## config.mk

```make
export PLATFORM = ihp-sg13g2
export DESIGN_NAME = leg_solver
export DESIGN_NICKNAME = d
export VERILOG_FILES = /design/src/rtl/leg_solver.sv
export SDC_FILE = /design/constraint.sdc
export NUM_CORES = 1
export LEC_CHECK = 0
export BUFFER_PORTS_ARGS = -buffer_cell sg13g2_buf_2
export CORE_MARGIN = 20
export CORE_UTILIZATION = 35
export DETAILED_ROUTE_END_ITERATION = 7
export HOLD_SLACK_MARGIN = 0.12
export MAX_ROUTING_LAYER = Metal4
export PLACE_DENSITY = 0.55
export SLEW_MARGIN = 20
export SYNTH_ARGS = -nofsm -noshare
export SYNTH_HDL_FRONTEND = slang
export SYNTH_SLANG_ARGS = --single-unit
```

## constraint.sdc

```tcl
create_clock -name clk -period 6.3 [get_ports clk]
set_clock_uncertainty 0.05 [all_clocks]
set_input_delay 0.315 -clock clk [delete_from_list [all_inputs] [get_ports clk]]
set_output_delay 0.315 -clock clk [all_outputs]
set_load 0.01 [all_outputs]
```

## src/rtl/leg_solver.sv

```systemverilog
// Computes the other leg b = isqrt(c*c - a*a) with shift-add squarers and a restoring root.
// Optional LEG_ROUND_EN: round the result to nearest instead of floor.
module leg_solver #(
  parameter int W = 8
) (
  input  logic         clk,
  input  logic         rst_n,
  input  logic         start,
  input  logic [W-1:0] c_in,
  input  logic [W-1:0] a_in,
  output logic         busy,
  output logic         done,
  output logic [W-1:0] b_out,
  output logic         err
);

  localparam int CW = $clog2(W) + 1;
  localparam logic [CW-1:0] LAST_SQ = CW'(W - 1);
  localparam logic [CW-1:0] RT_END  = CW'(W);

  typedef enum logic [1:0] {IDLE, SQ, RT, DONE} state_t;

  state_t          state, state_n;
  logic [2*W-1:0]  c_mcand, a_mcand;
  logic [W-1:0]    c_mplr, a_mplr;
  logic [2*W-1:0]  csq, asq;
  logic [2*W-1:0]  csq_n, asq_n;
  logic [2*W-1:0]  rad;
  logic [2*W+1:0]  rem, rem_sh, rem_n, trial;
  logic [W-1:0]    root, root_n, result;
  logic [CW-1:0]   cnt;
  logic            flag;
  logic            ge;

  always_ff @(posedge clk or negedge rst_n) begin
    if (!rst_n) state <= IDLE;
    else        state <= state_n;
  end

  always_comb begin
    state_n = state;
    case (state)
      IDLE: if (start) state_n = SQ;
      SQ:   if (cnt == LAST_SQ) state_n = RT;
      RT:   if (cnt == RT_END) state_n = DONE;
      DONE: state_n = IDLE;
      default: state_n = IDLE;
    endcase
  end

  assign busy = (state == SQ) || (state == RT);
  assign done = (state == DONE);

  always_comb begin
    csq_n  = csq + (c_mplr[0] ? c_mcand : '0);
    asq_n  = asq + (a_mplr[0] ? a_mcand : '0);
    rem_sh = {rem[2*W-1:0], rad[2*W-1 -: 2]};
    trial  = {{W{1'b0}}, root, 2'b01};
    ge     = (rem_sh >= trial);
    rem_n  = ge ? (rem_sh - trial) : rem_sh;
    root_n = {root[W-2:0], ge};
`ifdef LEG_ROUND_EN
    // Final remainder x - r^2 exceeding r means sqrt(x) lies above r + 0.5.
    result = root + W'(rem > {{(W+2){1'b0}}, root});
`else
    result = root;
`endif
  end

  always_ff @(posedge clk or negedge rst_n) begin
    if (!rst_n) begin
      c_mcand <= '0;
      a_mcand <= '0;
      c_mplr  <= '0;
      a_mplr  <= '0;
      csq     <= '0;
      asq     <= '0;
      rad     <= '0;
      rem     <= '0;
      root    <= '0;
      cnt     <= '0;
      flag    <= 1'b0;
      b_out   <= '0;
      err     <= 1'b0;
    end else begin
      case (state)
        IDLE: begin
          cnt <= '0;
          if (start) begin
            c_mcand <= {{W{1'b0}}, c_in};
            a_mcand <= {{W{1'b0}}, a_in};
            c_mplr  <= c_in;
            a_mplr  <= a_in;
            flag    <= (a_in > c_in);
            csq     <= '0;
            asq     <= '0;
          end
        end
        SQ: begin
          csq     <= csq_n;
          asq     <= asq_n;
          c_mcand <= c_mcand << 1;
          a_mcand <= a_mcand << 1;
          c_mplr  <= c_mplr >> 1;
          a_mplr  <= a_mplr >> 1;
          if (cnt == LAST_SQ) begin
            rad  <= flag ? '0 : (csq_n - asq_n);
            rem  <= '0;
            root <= '0;
            cnt  <= '0;
          end else begin
            cnt <= cnt + CW'(1);
          end
        end
        RT: begin
          if (cnt == RT_END) begin
            b_out <= flag ? '0 : result;
            err   <= flag;
          end else begin
            rem  <= rem_n;
            root <= root_n;
            rad  <= rad << 2;
            cnt  <= cnt + CW'(1);
          end
        end
        default: ;
      endcase
    end
  end

endmodule
```

Yosys cells after proc, flatten, opt, wreduce, memory -nomap -nowiden. Index checks and enable logic that the tools add are counted.

Reductions and logical operators: 11. Equality and inequality tests: 9. $add $sub $neg: 5. $lt $le $gt $ge: 2. Muxes and demuxes: 32.

Operator list (number): 16-bit case mux with 2 select lines (6); 16-bit two-way mux (11); 8-bit case mux with 2 select lines (3); 8-bit two-way mux (5); 16-bit adder (2); 18-bit by 10-bit greater-or-equal comparator with 1-bit output (1); 16-bit by 10-bit subtractor with 16-bit output (1); 16-bit subtractor (1); 4-bit case mux with 3 select lines (1); 8-bit greater-than comparator (1); 4-bit two-way mux (2); 2-bit case mux with 4 select lines (1); 2-bit AND reduction (4); 2-bit two-way mux (3); 3-bit AND reduction (2); 4-bit by 1-bit adder with 4-bit output, second input constant (1); 2-bit equality test, second input constant (2); 4-bit by 3-bit equality test with 1-bit output, second input constant (1); 4-bit equality test, second input constant (1); 2-bit by 1-bit != test with 1-bit output, second input constant (2); 2-bit != test, second input constant (2); 2-bit nonzero test (2); 3-bit nonzero test (1); 2-bit by 1-bit equality test with 1-bit output, second input constant (1); other kinds (2) (2).

Output and inout port bits: 11. Register bits after elaboration: 136. Input bits: 19. Logic and storage cells: 73.

Longest topological paths before layout. Gate-level depths: netlist (run 1).

Word-level depth: 6. Mapped depth: 19. Gate-level depth less buffers: 15.

Worst setup path before layout (run 1). OpenSTA, ideal clock, no wires.

Path type: register to register. From: register c_mcand[0]. To: register rad[15]. Arrival time: 2.430 ns. Required time: 6.116 ns. Path buffers: 1. Library setup time: 0.134 ns. Setup slack: 3.686 ns. Cell stages (with the launch flop): 17. Path through: dfrbpq_1 buf_8 a21o_1 a221oi_1 a221oi_1 o21ai_1 nand3_1 xnor2_1 o21ai_1 a221oi_1 a221oi_1 nor4_1 nor4_1 nor4_2 nor4_1 nor4_1 nand4_1.

Cells in the longest elaborated chain, start to end: 6.

RTL lines: start, declared (line 24) `logic [2*W-1:0] c_mcand, a_mcand;`; start signal, assigned (line 90) `c_mcand <= {{W{1'b0}}, c_in};`; start signal, assigned (line 102) `c_mcand <= c_mcand << 1;`; 16-bit two-way mux (line 55) `csq_n = csq + (c_mplr[0] ? c_mcand : '0);`; 16-bit adder (line 55); 16-bit subtractor (line 107) `rad <= flag ? '0 : (csq_n - asq_n);`; 16-bit two-way mux (line 107); 16-bit two-way mux (line 106) `if (cnt == LAST_SQ) begin`; 16-bit case mux with 2 select lines (line 86) `case (state)`; end signal, assigned (line 107); end signal, assigned (line 122) `rad <= rad << 2;`; end, declared (line 28) `logic [2*W-1:0] rad;`.

Every way passes these cells. The select of a mux whose other input is x is not followed. A chain may end at the register's enable or synchronous reset.

Worst setup path after layout (run 1).
From: register a_mplr[0]. To: register rad[15].

Cells in the longest elaborated chain, start to end: 6.

RTL lines: start, declared (line 25) `logic [W-1:0] c_mplr, a_mplr;`; start signal, assigned (line 93) `a_mplr <= a_in;`; start signal, assigned (line 105) `a_mplr <= a_mplr >> 1;`; 16-bit two-way mux (line 56) `asq_n = asq + (a_mplr[0] ? a_mcand : '0);`; 16-bit adder (line 56); 16-bit subtractor (line 107); 16-bit two-way mux (line 107); 16-bit two-way mux (line 106); 16-bit case mux with 2 select lines (line 86).

Every way passes these cells. The select of a mux whose other input is x is not followed.

==> summary.txt, run 1 <==
Run status
  • Status: finished with violations
  • Violated checks: fanout limit

Power
  • Pwr Density: between 200 and 300 nW/um2
  • Sw frac: 0.342
  • Clock power frac: 0.232
  • Leak Pwr: between 1.5 and 2 uW
  • Seq pwr share: 0.393
  • Internal: around 3000 uW
  • Psw: between 1500 and 2000 uW
  • Peak supply drop: 8.43 mV
  • Gate power share: 0.374

Yosys
  • YS warnings: 1
  • Yosys top cell area share: 0.398
  • Post-Syn Instances: around 1200
  • Syn_nets: between 1000 and 1500
  • Average size of a mapped cell: 14.0 um2
  • Post-synth cell types: 32
  • Synth Cell Area: 16700 um2
  • Register bit total from synthesis: 136
  • Post-synth top area cell: dfrbpq_1
  • Sequential share of the synthesized area: 0.398
  • Top post-synthesis cells by area: dfrbpq_1 40%, a22oi_1 8.1%, o21ai_1 7.2%, xnor2_1 6.2%, nand2_1 5.3%

GRT
  • GRT Util Overall: 0.0913
  • Largest net degree at the start of global routing: 17
  • Grt ovf: 0
  • Initial antenna violation count: 0
  • Global-route wire length before repair: around 53000 um
  • Vias in the first global route: approximately 8500

STA
  • PnR worst setup slack: roughly 3.2 ns
  • Fin. Hold Viols: 0
  • Setup TNS after final layout: 0 ns
  • Pins over their fanout limit: 1
  • RSZ-0062 raised after global routing: false
  • Max Freq: between 0.3 and 0.4 GHz
  • Slew @ Worst Pin: between 0.3 and 0.4 ns
  • Period utilization: 0.494
  • Min Hold Slack: around 0.14 ns
  • Period minus WS final: approximately 3.1 ns
  • Slew Limit Headroom: 0.849
  • Final setup viols: 0
  • Max-slew violations: 0

Final layout
  • P&R area growth vs syn: 10.8%
  • Final Instance Count excl. Fillers: around 1300
  • Final #Nets: ~1300
  • Antenna Cells: 0
  • Post-route cell area: ~19000 um2
  • Ratio of cells with drive above 1 in the final layout: 0.0643

Routing
  • DR vias/cell: ~6.6
  • Final wirelength: roughly 33000 um
  • Post-detailed-route wirelength per cell: approximately 26 um
  • DR vias: ~8400
  • # DRC: 0
  • DRT Pass-1 Iters: 4
  • Routed Antenna Nets: 0
  • Iteration-0 DRC Markers: around 420

Floorplanning
  • Die X: 259 um
  • Die Y: between 200 and 300 um
  • Tap cells: 0
  • Top Ports: 30
  • Core area: 47100 um2
  • Initial Utilization: 0.356
  • Die ar.: ~67000 um2
  • Number of cell rows: 57

Clock network
  • Later-pin clock latency in the skew report: around 0.37 ns
  • Clock transition at path regs: 0.03 ns
  • CTS tree: built
  • CTS sink cnt: between 100 and 150
  • H-tree level count: 5
  • Num CTS Buffers: 49
  • Root Buffer: buf_8
  • Clock Tree Buf Depth: 3

Placement
  • Port buffer count: 29
  • Final GP Congestion: 0.595
  • Dpl cells: between 1000 and 1500
  • Area post-placement: ~17000 um2
  • Worst slack at placement: approximately 3.2 ns
  • Dpl hpwl: approximately 25000 um

Setup path
  • R2R depth: 16
  • Crit start category: flop
  • Critical path arrival: around 3.3 ns
  • CP Max Fanout: 8
  • Critical path cell sequence: buf_1 -> o21ai_1 -> a221oi_1 -> a221oi_1 -> o21ai_1 -> nand3_1 -> xnor2_1 -> o21ai_1 -> a221oi_1 -> a221oi_1 -> nor4_1 -> nor4_1 -> nor4_2 -> nor4_1 -> nor4_1 -> nand4_1
  • Max incr delay on CP: approximately 0.28 ns
  • Origin of the critical flop-to-flop path: a_mplr[0]$_DFFE_PN0P_
  • Worst EP required: between 6 and 7 ns
  • Reg2reg end: rad[15]$_DFFE_PN0P_
  • CP Class: flop to flop
  • CP max-delay cell: xnor2_1
  • Flop2flop setup slack: between 3 and 4 ns
  • Worst setup EP type: flop

Run
  • Maxcap violations: 0

Worst hold path
  • HP Class: input pin to async pin
## logic make-up after synthesis
logic type      synth area share
compound gates             0.224
flops                      0.398
xor+xnor                  0.0806
mux                      0.00867
buf+inv                   0.0803
simple gates               0.208
## what timing repair did
action,in CTS,in global routing
hold buffers,8,3
hold endpoints to repair,12,4
resized for setup,0,0
setup buffers,0,0
## Yosys cell counts (all sizes together)
cell type	number
nand2	123
and4	3
inv	79
xnor2	72
o21ai	133
a22oi	125
nor3	34
nand3	33
a21o	34
buf	121
mux2	8
xor2	21
a221oi	24
nand2b	32
nor4	18
nor2	69
nand3b	12
nor2b	18
and3	5
nand4	11
or2	17
a21oi	45
and2	15
dfrbpq	136
or3	7
or4	4
## layer usage
metal / routed length, um / share of wire / track usage / up-vias
Metal1: - / - / - / 4424
Metal2: 17500 / 0.53 / 0.161 / 3827
Metal3: 14900 / 0.45 / 0.109 / 113
Metal4: 617 / 0.019 / 0.000130 / 0
Metal5: 0 / 0 / - / -
## worst max path at each step
stage,end,depth (start not counted),start
final,rad[15]$_DFFE_PN0P_,16,a_mplr[0]$_DFFE_PN0P_
after global routing,rad[15]$_DFFE_PN0P_,16,a_mplr[0]$_DFFE_PN0P_
after CTS,rad[15]$_DFFE_PN0P_,16,a_mplr[0]$_DFFE_PN0P_
after global placement,rad[15]$_DFFE_PN0P_,16,a_mplr[0]$_DFFE_PN0P_
after floorplan,rad[15]$_DFFE_PN0P_,16,c_mcand[0]$_DFFE_PN0P_
after detailed placement,rad[15]$_DFFE_PN0P_,16,a_mplr[0]$_DFFE_PN0P_
## sequential cells by signal, indices dropped and copies added (netlist names)
signal,count
err,1
c_mcand,16
result,8
rad,16
a_mcand,16
asq,16
csq,16
c_mplr,8
b_out,8
state,2
a_mplr,8
cnt,4
flag,1
rem,16
## through the flow
| stage | power [uW] | util |
|---|---|---|
| floorplan | 3200 | - |
| global placement | 3590 | 0.358 |
| detailed placement | 3610 | 0.358 |
| CTS | 4710 | 0.393 |
| global route | 5010 | 0.394 |
| finish | 4690 | 0.394 |
## area by class of cell
cell class / instances / area [um2]
clock buffer: 49 / 1500
clock inverter: 8 / 43.5
fill: 2997 / 28500
inverter: 79 / 432
multi-input combinational: 863 / 8740
sequential: 136 / 6660
timing repair buffer: 140 / 1170
## cell usage in the layout (no fill, tap or decap), drive strengths merged, types with 4 or more instances in the layout
cell type    netlist  final
a21o              34     34
a221oi            24     24
o21ai            133    133
nand4             11     11
xnor2             72     72
nor4              18     18
or4                4      4
and2              15     15
a21oi             45     45
a22oi            125    125
xor2              21     21
inv               79     87
nor3              34     34
nand2            123    123
dfrbpq           136    136
mux2               8      8
or2               17     17
and3               5      5
nand3b            12     12
dlygate4sd3        0     11
buf              121    178
nand3             33     33
nor2              69     69
or3                7      7
nor2b             18     18
nand2b            32     32
## power groups by stage
stage	registers [uW]	logic, uW	clock network (uW)
global route	1880	1980	1150
global placement	1850	1740	0
CTS	1840	1760	1100
floorplan	1700	1500	0
detailed placement	1850	1750	0
finish	1840	1760	1090
## critical path: cells and delay by family (launching register included)
kind	cells	cell delay (ns)
AO/OA/AOI/OAI	7	1.07
flip-flops	1	0.24
AND/OR/NAND/NOR	7	1.15
XOR/XNOR	1	0.28
buffers and inverters	1	0.19
(Power assumes the default switching activity.)
==> run 2, diff against run 1 <==
--- a/config.mk
+++ b/config.mk
@@ -11,7 +11,7 @@
 export DETAILED_ROUTE_END_ITERATION = 7
 export HOLD_SLACK_MARGIN = 0.12
 export MAX_ROUTING_LAYER = Metal4
-export PLACE_DENSITY = 0.55
+export PLACE_DENSITY = 0.57
 export SLEW_MARGIN = 20
 export SYNTH_ARGS = -nofsm -noshare
 export SYNTH_HDL_FRONTEND = slang
==> constraint.sdc (replaced) <==
create_clock -name clk -period 2.7 [get_ports clk]
set_clock_uncertainty 0.05 [all_clocks]
set_input_delay 0.135 -clock clk [delete_from_list [all_inputs] [get_ports clk]]
set_output_delay 0.135 -clock clk [all_outputs]
set_load 0.01 [all_outputs]
==> run 2 against run 1 <==
Effect of this change:
- the run ends with fanout limit, setup timing unresolved
- sequential power increased by 130%
- flip-flop and latch count unchanged
- routed wire length increased by 5.0%
- highest routed layer unchanged
==> summary.txt, run 2 (synthesized netlist as in run 1, its figures left out) <==
Clock network
  • CTS sink cnt: 136
  • H-tree level count: 5
  • CTS tree: built
  • Clock transition at path regs: ~0.030 ns
  • Num CTS Buffers: 49
  • Later-pin clock latency in the skew report: 0.37 ns
  • Root Buffer: buf_8
  • Clock Tree Buf Depth: 3

Routing
  • DR vias: 9102
  • Routed Antenna Nets: 0
  • DRT Pass-1 Iters: 5
  • Iteration-0 DRC Markers: between 400 and 500
  • DR vias/cell: approximately 6.4
  • Post-detailed-route wirelength per cell: between 20 and 25 um
  • # DRC: 0
  • Final wirelength: between 30000 and 40000 um

Worst hold path
  • Hold path startpoint: b_out[6]$_DFFE_PN0P_
  • HP Class: flop to flop
  • Hold Path End: b_out[6]$_DFFE_PN0P_
  • Hold path cells: 2

STA
  • Pins over their fanout limit: 1
  • PnR worst setup slack: -0.0694 ns
  • Final setup viols: 2
  • Max Freq: between 0.3 and 0.4 GHz
  • Period minus WS final: between 2 and 3 ns
  • RSZ-0062 raised after global routing: true
  • Max-slew violations: 0
  • Slew @ Worst Pin: roughly 0.34 ns
  • Fin. Hold Viols: 0
  • Period utilization: 1.03
  • Slew Limit Headroom: 0.866

Placement
  • Area post-placement: between 15000 and 20000 um2
  • Worst slack at placement: -0.102 ns
  • Final GP Congestion: roughly 0.58
  • Dpl hpwl: roughly 26000 um
  • Dpl cells: 1323
  • Port buffer count: 29

Final layout
  • Final #Nets: 1445
  • Antenna Cells: 0
  • Post-route cell area: approximately 20000 um2
  • Commonest cells after routing, fill and taps aside: 225 x buf_1, 134 x dfrbpq_1, 133 x o21ai_1
  • Fill cell count: slightly below 3000
  • Final Instance Count excl. Fillers: between 1000 and 1500
  • Ratio of cells with drive above 1 in the final layout: 0.0971
  • Post-Route Utilization: 0.425
  • P&R area growth vs syn: 19.5%
  • Most common cell after layout, fill and taps aside: buf_1

Floorplanning
  • Tap cells: 0
  • Initial Utilization: 0.356
  • Die Y: 259 um
  • Number of cell rows: 57
  • Top Ports: 30
  • Core area: 47100 um2
  • Die X: 259 um
  • Die ar.: roughly 67000 um2

GRT
  • Global-route wire length before repair: around 55000 um
  • Vias in the first global route: about 9000
  • GRT Util Overall: 0.0943
  • Initial antenna violation count: 0
  • Largest net degree at the start of global routing: 17
  • Grt ovf: 0

Setup path
  • Worst setup EP type: flop
  • Flop2flop setup slack: -0.07 ns
  • Origin of the critical flop-to-flop path: asq[0]$_DFFE_PN0P_
  • CP Class: flop to flop
  • Crit start category: flop
  • R2R depth: 22
  • Critical path arrival: just under 3 ns
  • CP Max Fanout: 5
  • Reg2reg end: rad[14]$_DFFE_PN0P_
  • Worst EP required: approximately 2.9 ns

Run status
  • Violated checks: fanout limit, setup timing
  • Status: finished with violations

Run
  • Maxcap violations: 0

Power
  • Peak supply drop: 12.0 mV
  • Pwr Density: 587 nW/um2
  • Pwr Total: ~12000 uW
  • Leak Pwr: roughly 1.8 uW
==> run 2: cell count changes in the layout (fill, tap and decap cells not counted), sizes merged <==
cell | before | now
dlygate4sd3 | 11 | 19
buf | 178 | 327
==> run 2: layout make-up <==
type | count | area (um2) | share of cell area
flip-flops and latches | 136 | 6670 | 0.333
clock buffers | 49 | 1500 | 0.0751
clock inverters | 8 | 43.5 | 0.00218
repair buffers | 297 | 2440 | 0.122
multi-input cells | 863 | 8930 | 0.446
inverters | 79 | 432 | 0.0216
==> run 2: worst max-delay path, stage by stage (launching register included) <==
cell,delay (ns)
dfrbpq_1,0.18
a21oi_1,0.10
a221oi_1,0.11
buf_2,0.11
buf_2,0.08
a21o_2,0.17
and4_1,0.12
buf_1,0.08
a22oi_1,0.08
nand2_1,0.08
nor4_2,0.16
buf_2,0.13
buf_1,0.09
nor2_1,0.06
or2_1,0.11
nor4_1,0.14
buf_2,0.13
nor4_2,0.05
nor4_2,0.27
buf_1,0.14
nor3_2,0.04
xnor2_1,0.10
o21ai_1,0.08
==> run 2: how the worst max path moves through the flow <==
stage / from / end
after floorplan: c_mcand[0]$_DFFE_PN0P_ / rad[15]$_DFFE_PN0P_
after global placement: csq[0]$_DFFE_PN0P_ / rad[15]$_DFFE_PN0P_
after detailed placement: csq[0]$_DFFE_PN0P_ / rad[15]$_DFFE_PN0P_
after CTS: rad[15]$_DFFE_PN0P_ / rem[14]$_DFFE_PN0P_
after global routing: c_mcand[0]$_DFFE_PN0P_ / rad[14]$_DFFE_PN0P_
final: asq[0]$_DFFE_PN0P_ / rad[14]$_DFFE_PN0P_
==> run 2: routing by layer <==
metal	track usage	wire length [um]	share of wire	vias up
Metal4	0.000587	1000	0.029	0
Metal5	-	0	0	-
Metal3	0.111	15300	0.44	201
Metal2	0.167	18400	0.53	4161
Metal1	-	-	-	4740
==> run 2: stage by stage <==
step,hold slack [ns],TNS [ns]
final,0.228,-0.123
after floorplan,0.182,0
after CTS,0.233,0
after detailed placement,0.225,-0.160
after global placement,0.223,-0.0799
after global routing,0.246,-1.73
==> run 2: where the power goes <==
group | switching (uW) | internal [uW]
Clock | 776 | 1760
Sequential | 513 | 3760
Combinational | 2760 | 2180
Total | 4050 | 7710
==> run 2: repair_timing <==
action	in CTS	in global routing
gates cloned	0	0
pin swaps	15	56
gates resized for setup	7	37
hold buffers	19	0
setup buffers	6	27
hold endpoints to repair	47	0
setup endpoints to repair	2	21
==> run 3, diff against run 2 <==
--- a/config.mk
+++ b/config.mk
@@ -8,10 +8,13 @@
 export BUFFER_PORTS_ARGS = -buffer_cell sg13g2_buf_2
 export CORE_MARGIN = 20
 export CORE_UTILIZATION = 35
+export CTS_CLUSTER_DIAMETER = 120
 export DETAILED_ROUTE_END_ITERATION = 7
+export GPL_ROUTABILITY_DRIVEN = 0
 export HOLD_SLACK_MARGIN = 0.12
 export MAX_ROUTING_LAYER = Metal4
 export PLACE_DENSITY = 0.57
+export RECOVER_POWER = 50
 export SLEW_MARGIN = 20
 export SYNTH_ARGS = -nofsm -noshare
 export SYNTH_HDL_FRONTEND = slang
==> run 3 against run 2 <==
Effect of this change:
- the flow still finishes with violations (fanout limit, setup timing)
- routed wire length about the same
- total power about the same
- flip-flop and latch count did not move
- register-to-register slack hardly changed
- critical endpoint unchanged
- highest routed layer unchanged
==> summary.txt, run 3 (synthesized netlist as in run 1, its figures left out) <==
Routing
  • DRT Pass-1 Iters: 5
  • Routed Antenna Nets: 0
  • Post-detailed-route wirelength per cell: roughly 24 um
  • DR vias/cell: 6.35
  • Iteration-0 DRC Markers: ~430
  • DR vias: 9097
  • # DRC: 0
  • Final wirelength: between 30000 and 40000 um

STA
  • Period minus WS final: around 2.8 ns
  • Setup TNS after final layout: -0.105 ns
  • Period utilization: 1.02
  • Final setup viols: 2
  • PnR worst setup slack: -0.0608 ns
  • RSZ-0062 raised after global routing: true
  • Max Freq: 0.362 GHz
  • Fin. Hold Viols: 0
  • Max-slew violations: 0
  • Slew Limit Headroom: 0.866
  • Slew @ Worst Pin: roughly 0.34 ns
  • Pins over their fanout limit: 1

Clock network
  • Num CTS Buffers: approximately 50
  • CTS sink cnt: around 140
  • H-tree level count: 5
  • Clock transition at path regs: 0.03 ns
  • Later-pin clock latency in the skew report: approximately 0.37 ns
  • CTS tree: built
  • Clock Tree Buf Depth: 3
  • Root Buffer: buf_8

GRT
  • GRT Max-Usage Layer: Metal2
  • Initial antenna violation count: 0
  • Metal3 global-route usage: 0.111
  • Global-route wire length before repair: 55300 um
  • Largest net degree at the start of global routing: 17
  • Metal4 Usage GRT: 0.000587
  • GR Util Metal2: 0.167
  • Grt ovf: 0
  • GRT Util Overall: 0.0943
  • Vias in the first global route: 8995

Final layout
  • Antenna Cells: 0
  • Ratio of cells with drive above 1 in the final layout: 0.0901
  • Most common cell after layout, fill and taps aside: buf_1
  • Final #Nets: about 1400
  • P&R area growth vs syn: 19.4%
  • Commonest cells after routing, fill and taps aside: 235 x buf_1, 134 x dfrbpq_1, 133 x o21ai_1

Placement
  • Worst slack at placement: -0.102 ns
  • Port buffer count: 29
  • Dpl hpwl: between 20000 and 30000 um

Setup path
  • CP Class: flop to flop
  • Worst EP required: 2.89 ns
  • Origin of the critical flop-to-flop path: asq[0]$_DFFE_PN0P_
  • Setup crit start: asq[0]$_DFFE_PN0P_
  • Critical path arrival: ~3.0 ns
  • Worst setup EP type: flop
  • Crit start category: flop
  • CP Max Fanout: 5

Floorplanning
  • Number of cell rows: 57
  • Die Y: between 200 and 300 um
  • Core area: approximately 47000 um2
  • Top Ports: 30
  • Die ar.: approximately 67000 um2
  • Initial Utilization: 0.356
  • Die X: approximately 260 um
  • Tap cells: 0

Power
  • Peak supply drop: ~12 mV
  • Pwr Density: 588 nW/um2
  • Leak Pwr: roughly 1.8 uW

Worst hold path
  • HP Class: flop to flop
  • Hold path startpoint: b_out[6]$_DFFE_PN0P_

Run status
  • Violated checks: fanout limit, setup timing
  • Status: finished with violations

Run
  • Maxcap violations: 0
==> run 3: timing repair <==
item / CTS / global route
endpoints found under the hold margin: 47 / 0
setup buffers: 6 / 27
pin swaps: 15 / 56
hold buffers: 19 / 0
endpoints found under the setup margin: 2 / 21
resized for setup: 7 / 37
==> run 3: worst max-delay path, cell delays in order, from the launching register on <==
cell	delay, ns
dfrbpq_1	0.18
a21oi_1	0.10
a221oi_1	0.11
buf_2	0.11
buf_2	0.08
a21o_2	0.17
and4_1	0.12
buf_1	0.08
a22oi_1	0.08
nand2_1	0.08
nor4_2	0.15
buf_2	0.13
buf_1	0.09
nor2_1	0.06
or2_1	0.10
nor4_1	0.14
buf_2	0.13
nor4_2	0.05
nor4_2	0.26
buf_1	0.14
nor3_2	0.04
xnor2_1	0.10
o21ai_1	0.08
==> run 3: path summary, 6_finish.rpt <==
| path | endpoint | slack (ns) | cells past startpoint |
|---|---|---|---|
| worst min register to register | b_out[6]$_DFFE_PN0P_ | 0.23 | 2 |
| min in group asynchronous | result[0]$_DFFE_PN0P_ | 0.50 | 3 |
| worst max-delay path | rad[14]$_DFFE_PN0P_ | -0.06 | 22 |
| max in group asynchronous | a_mcand[2]$_DFFE_PN0P_ | 1.41 | 5 |
| worst max register to register | rad[14]$_DFFE_PN0P_ | -0.06 | 22 |
| worst min-delay path | b_out[6]$_DFFE_PN0P_ | 0.23 | 2 |
==> run 3: where the power goes <==
group	total [uW]	internal (uW)	switching, uW
clock network	2540	1760	779
registers	4270	3760	512
logic	4940	2180	2760
==> run 3: per-layer routing <==
layer	vias up	routed length, um
Metal2	4179	18500
Metal3	178	15200
Metal5	-	0
Metal1	4740	-
Metal4	0	897
==> run 3: area by class of cell <==
| cell class | count | area (um2) |
|---|---|---|
| fill | 2950 | 27100 |
| multi-input combinational | 863 | 8930 |
| sequential | 136 | 6670 |
| timing repair buffer | 297 | 2430 |
| clock buffer | 49 | 1500 |
| inverter | 79 | 432 |
| clock inverter | 8 | 43.5 |
==> run 3: per-stage QoR <==
stage	total power (uW)	utilization	instances	instance area (um2)	hold slack, ns
detailed placement	8830	0.376	1323	17700	0.225
global placement	8780	0.376	1323	17700	0.223
finish	11800	0.425	1432	20000	0.226
global route	12500	0.425	1432	20000	0.246
floorplan	7480	-	1199	16700	0.182
CTS	11500	0.417	1405	19600	0.233
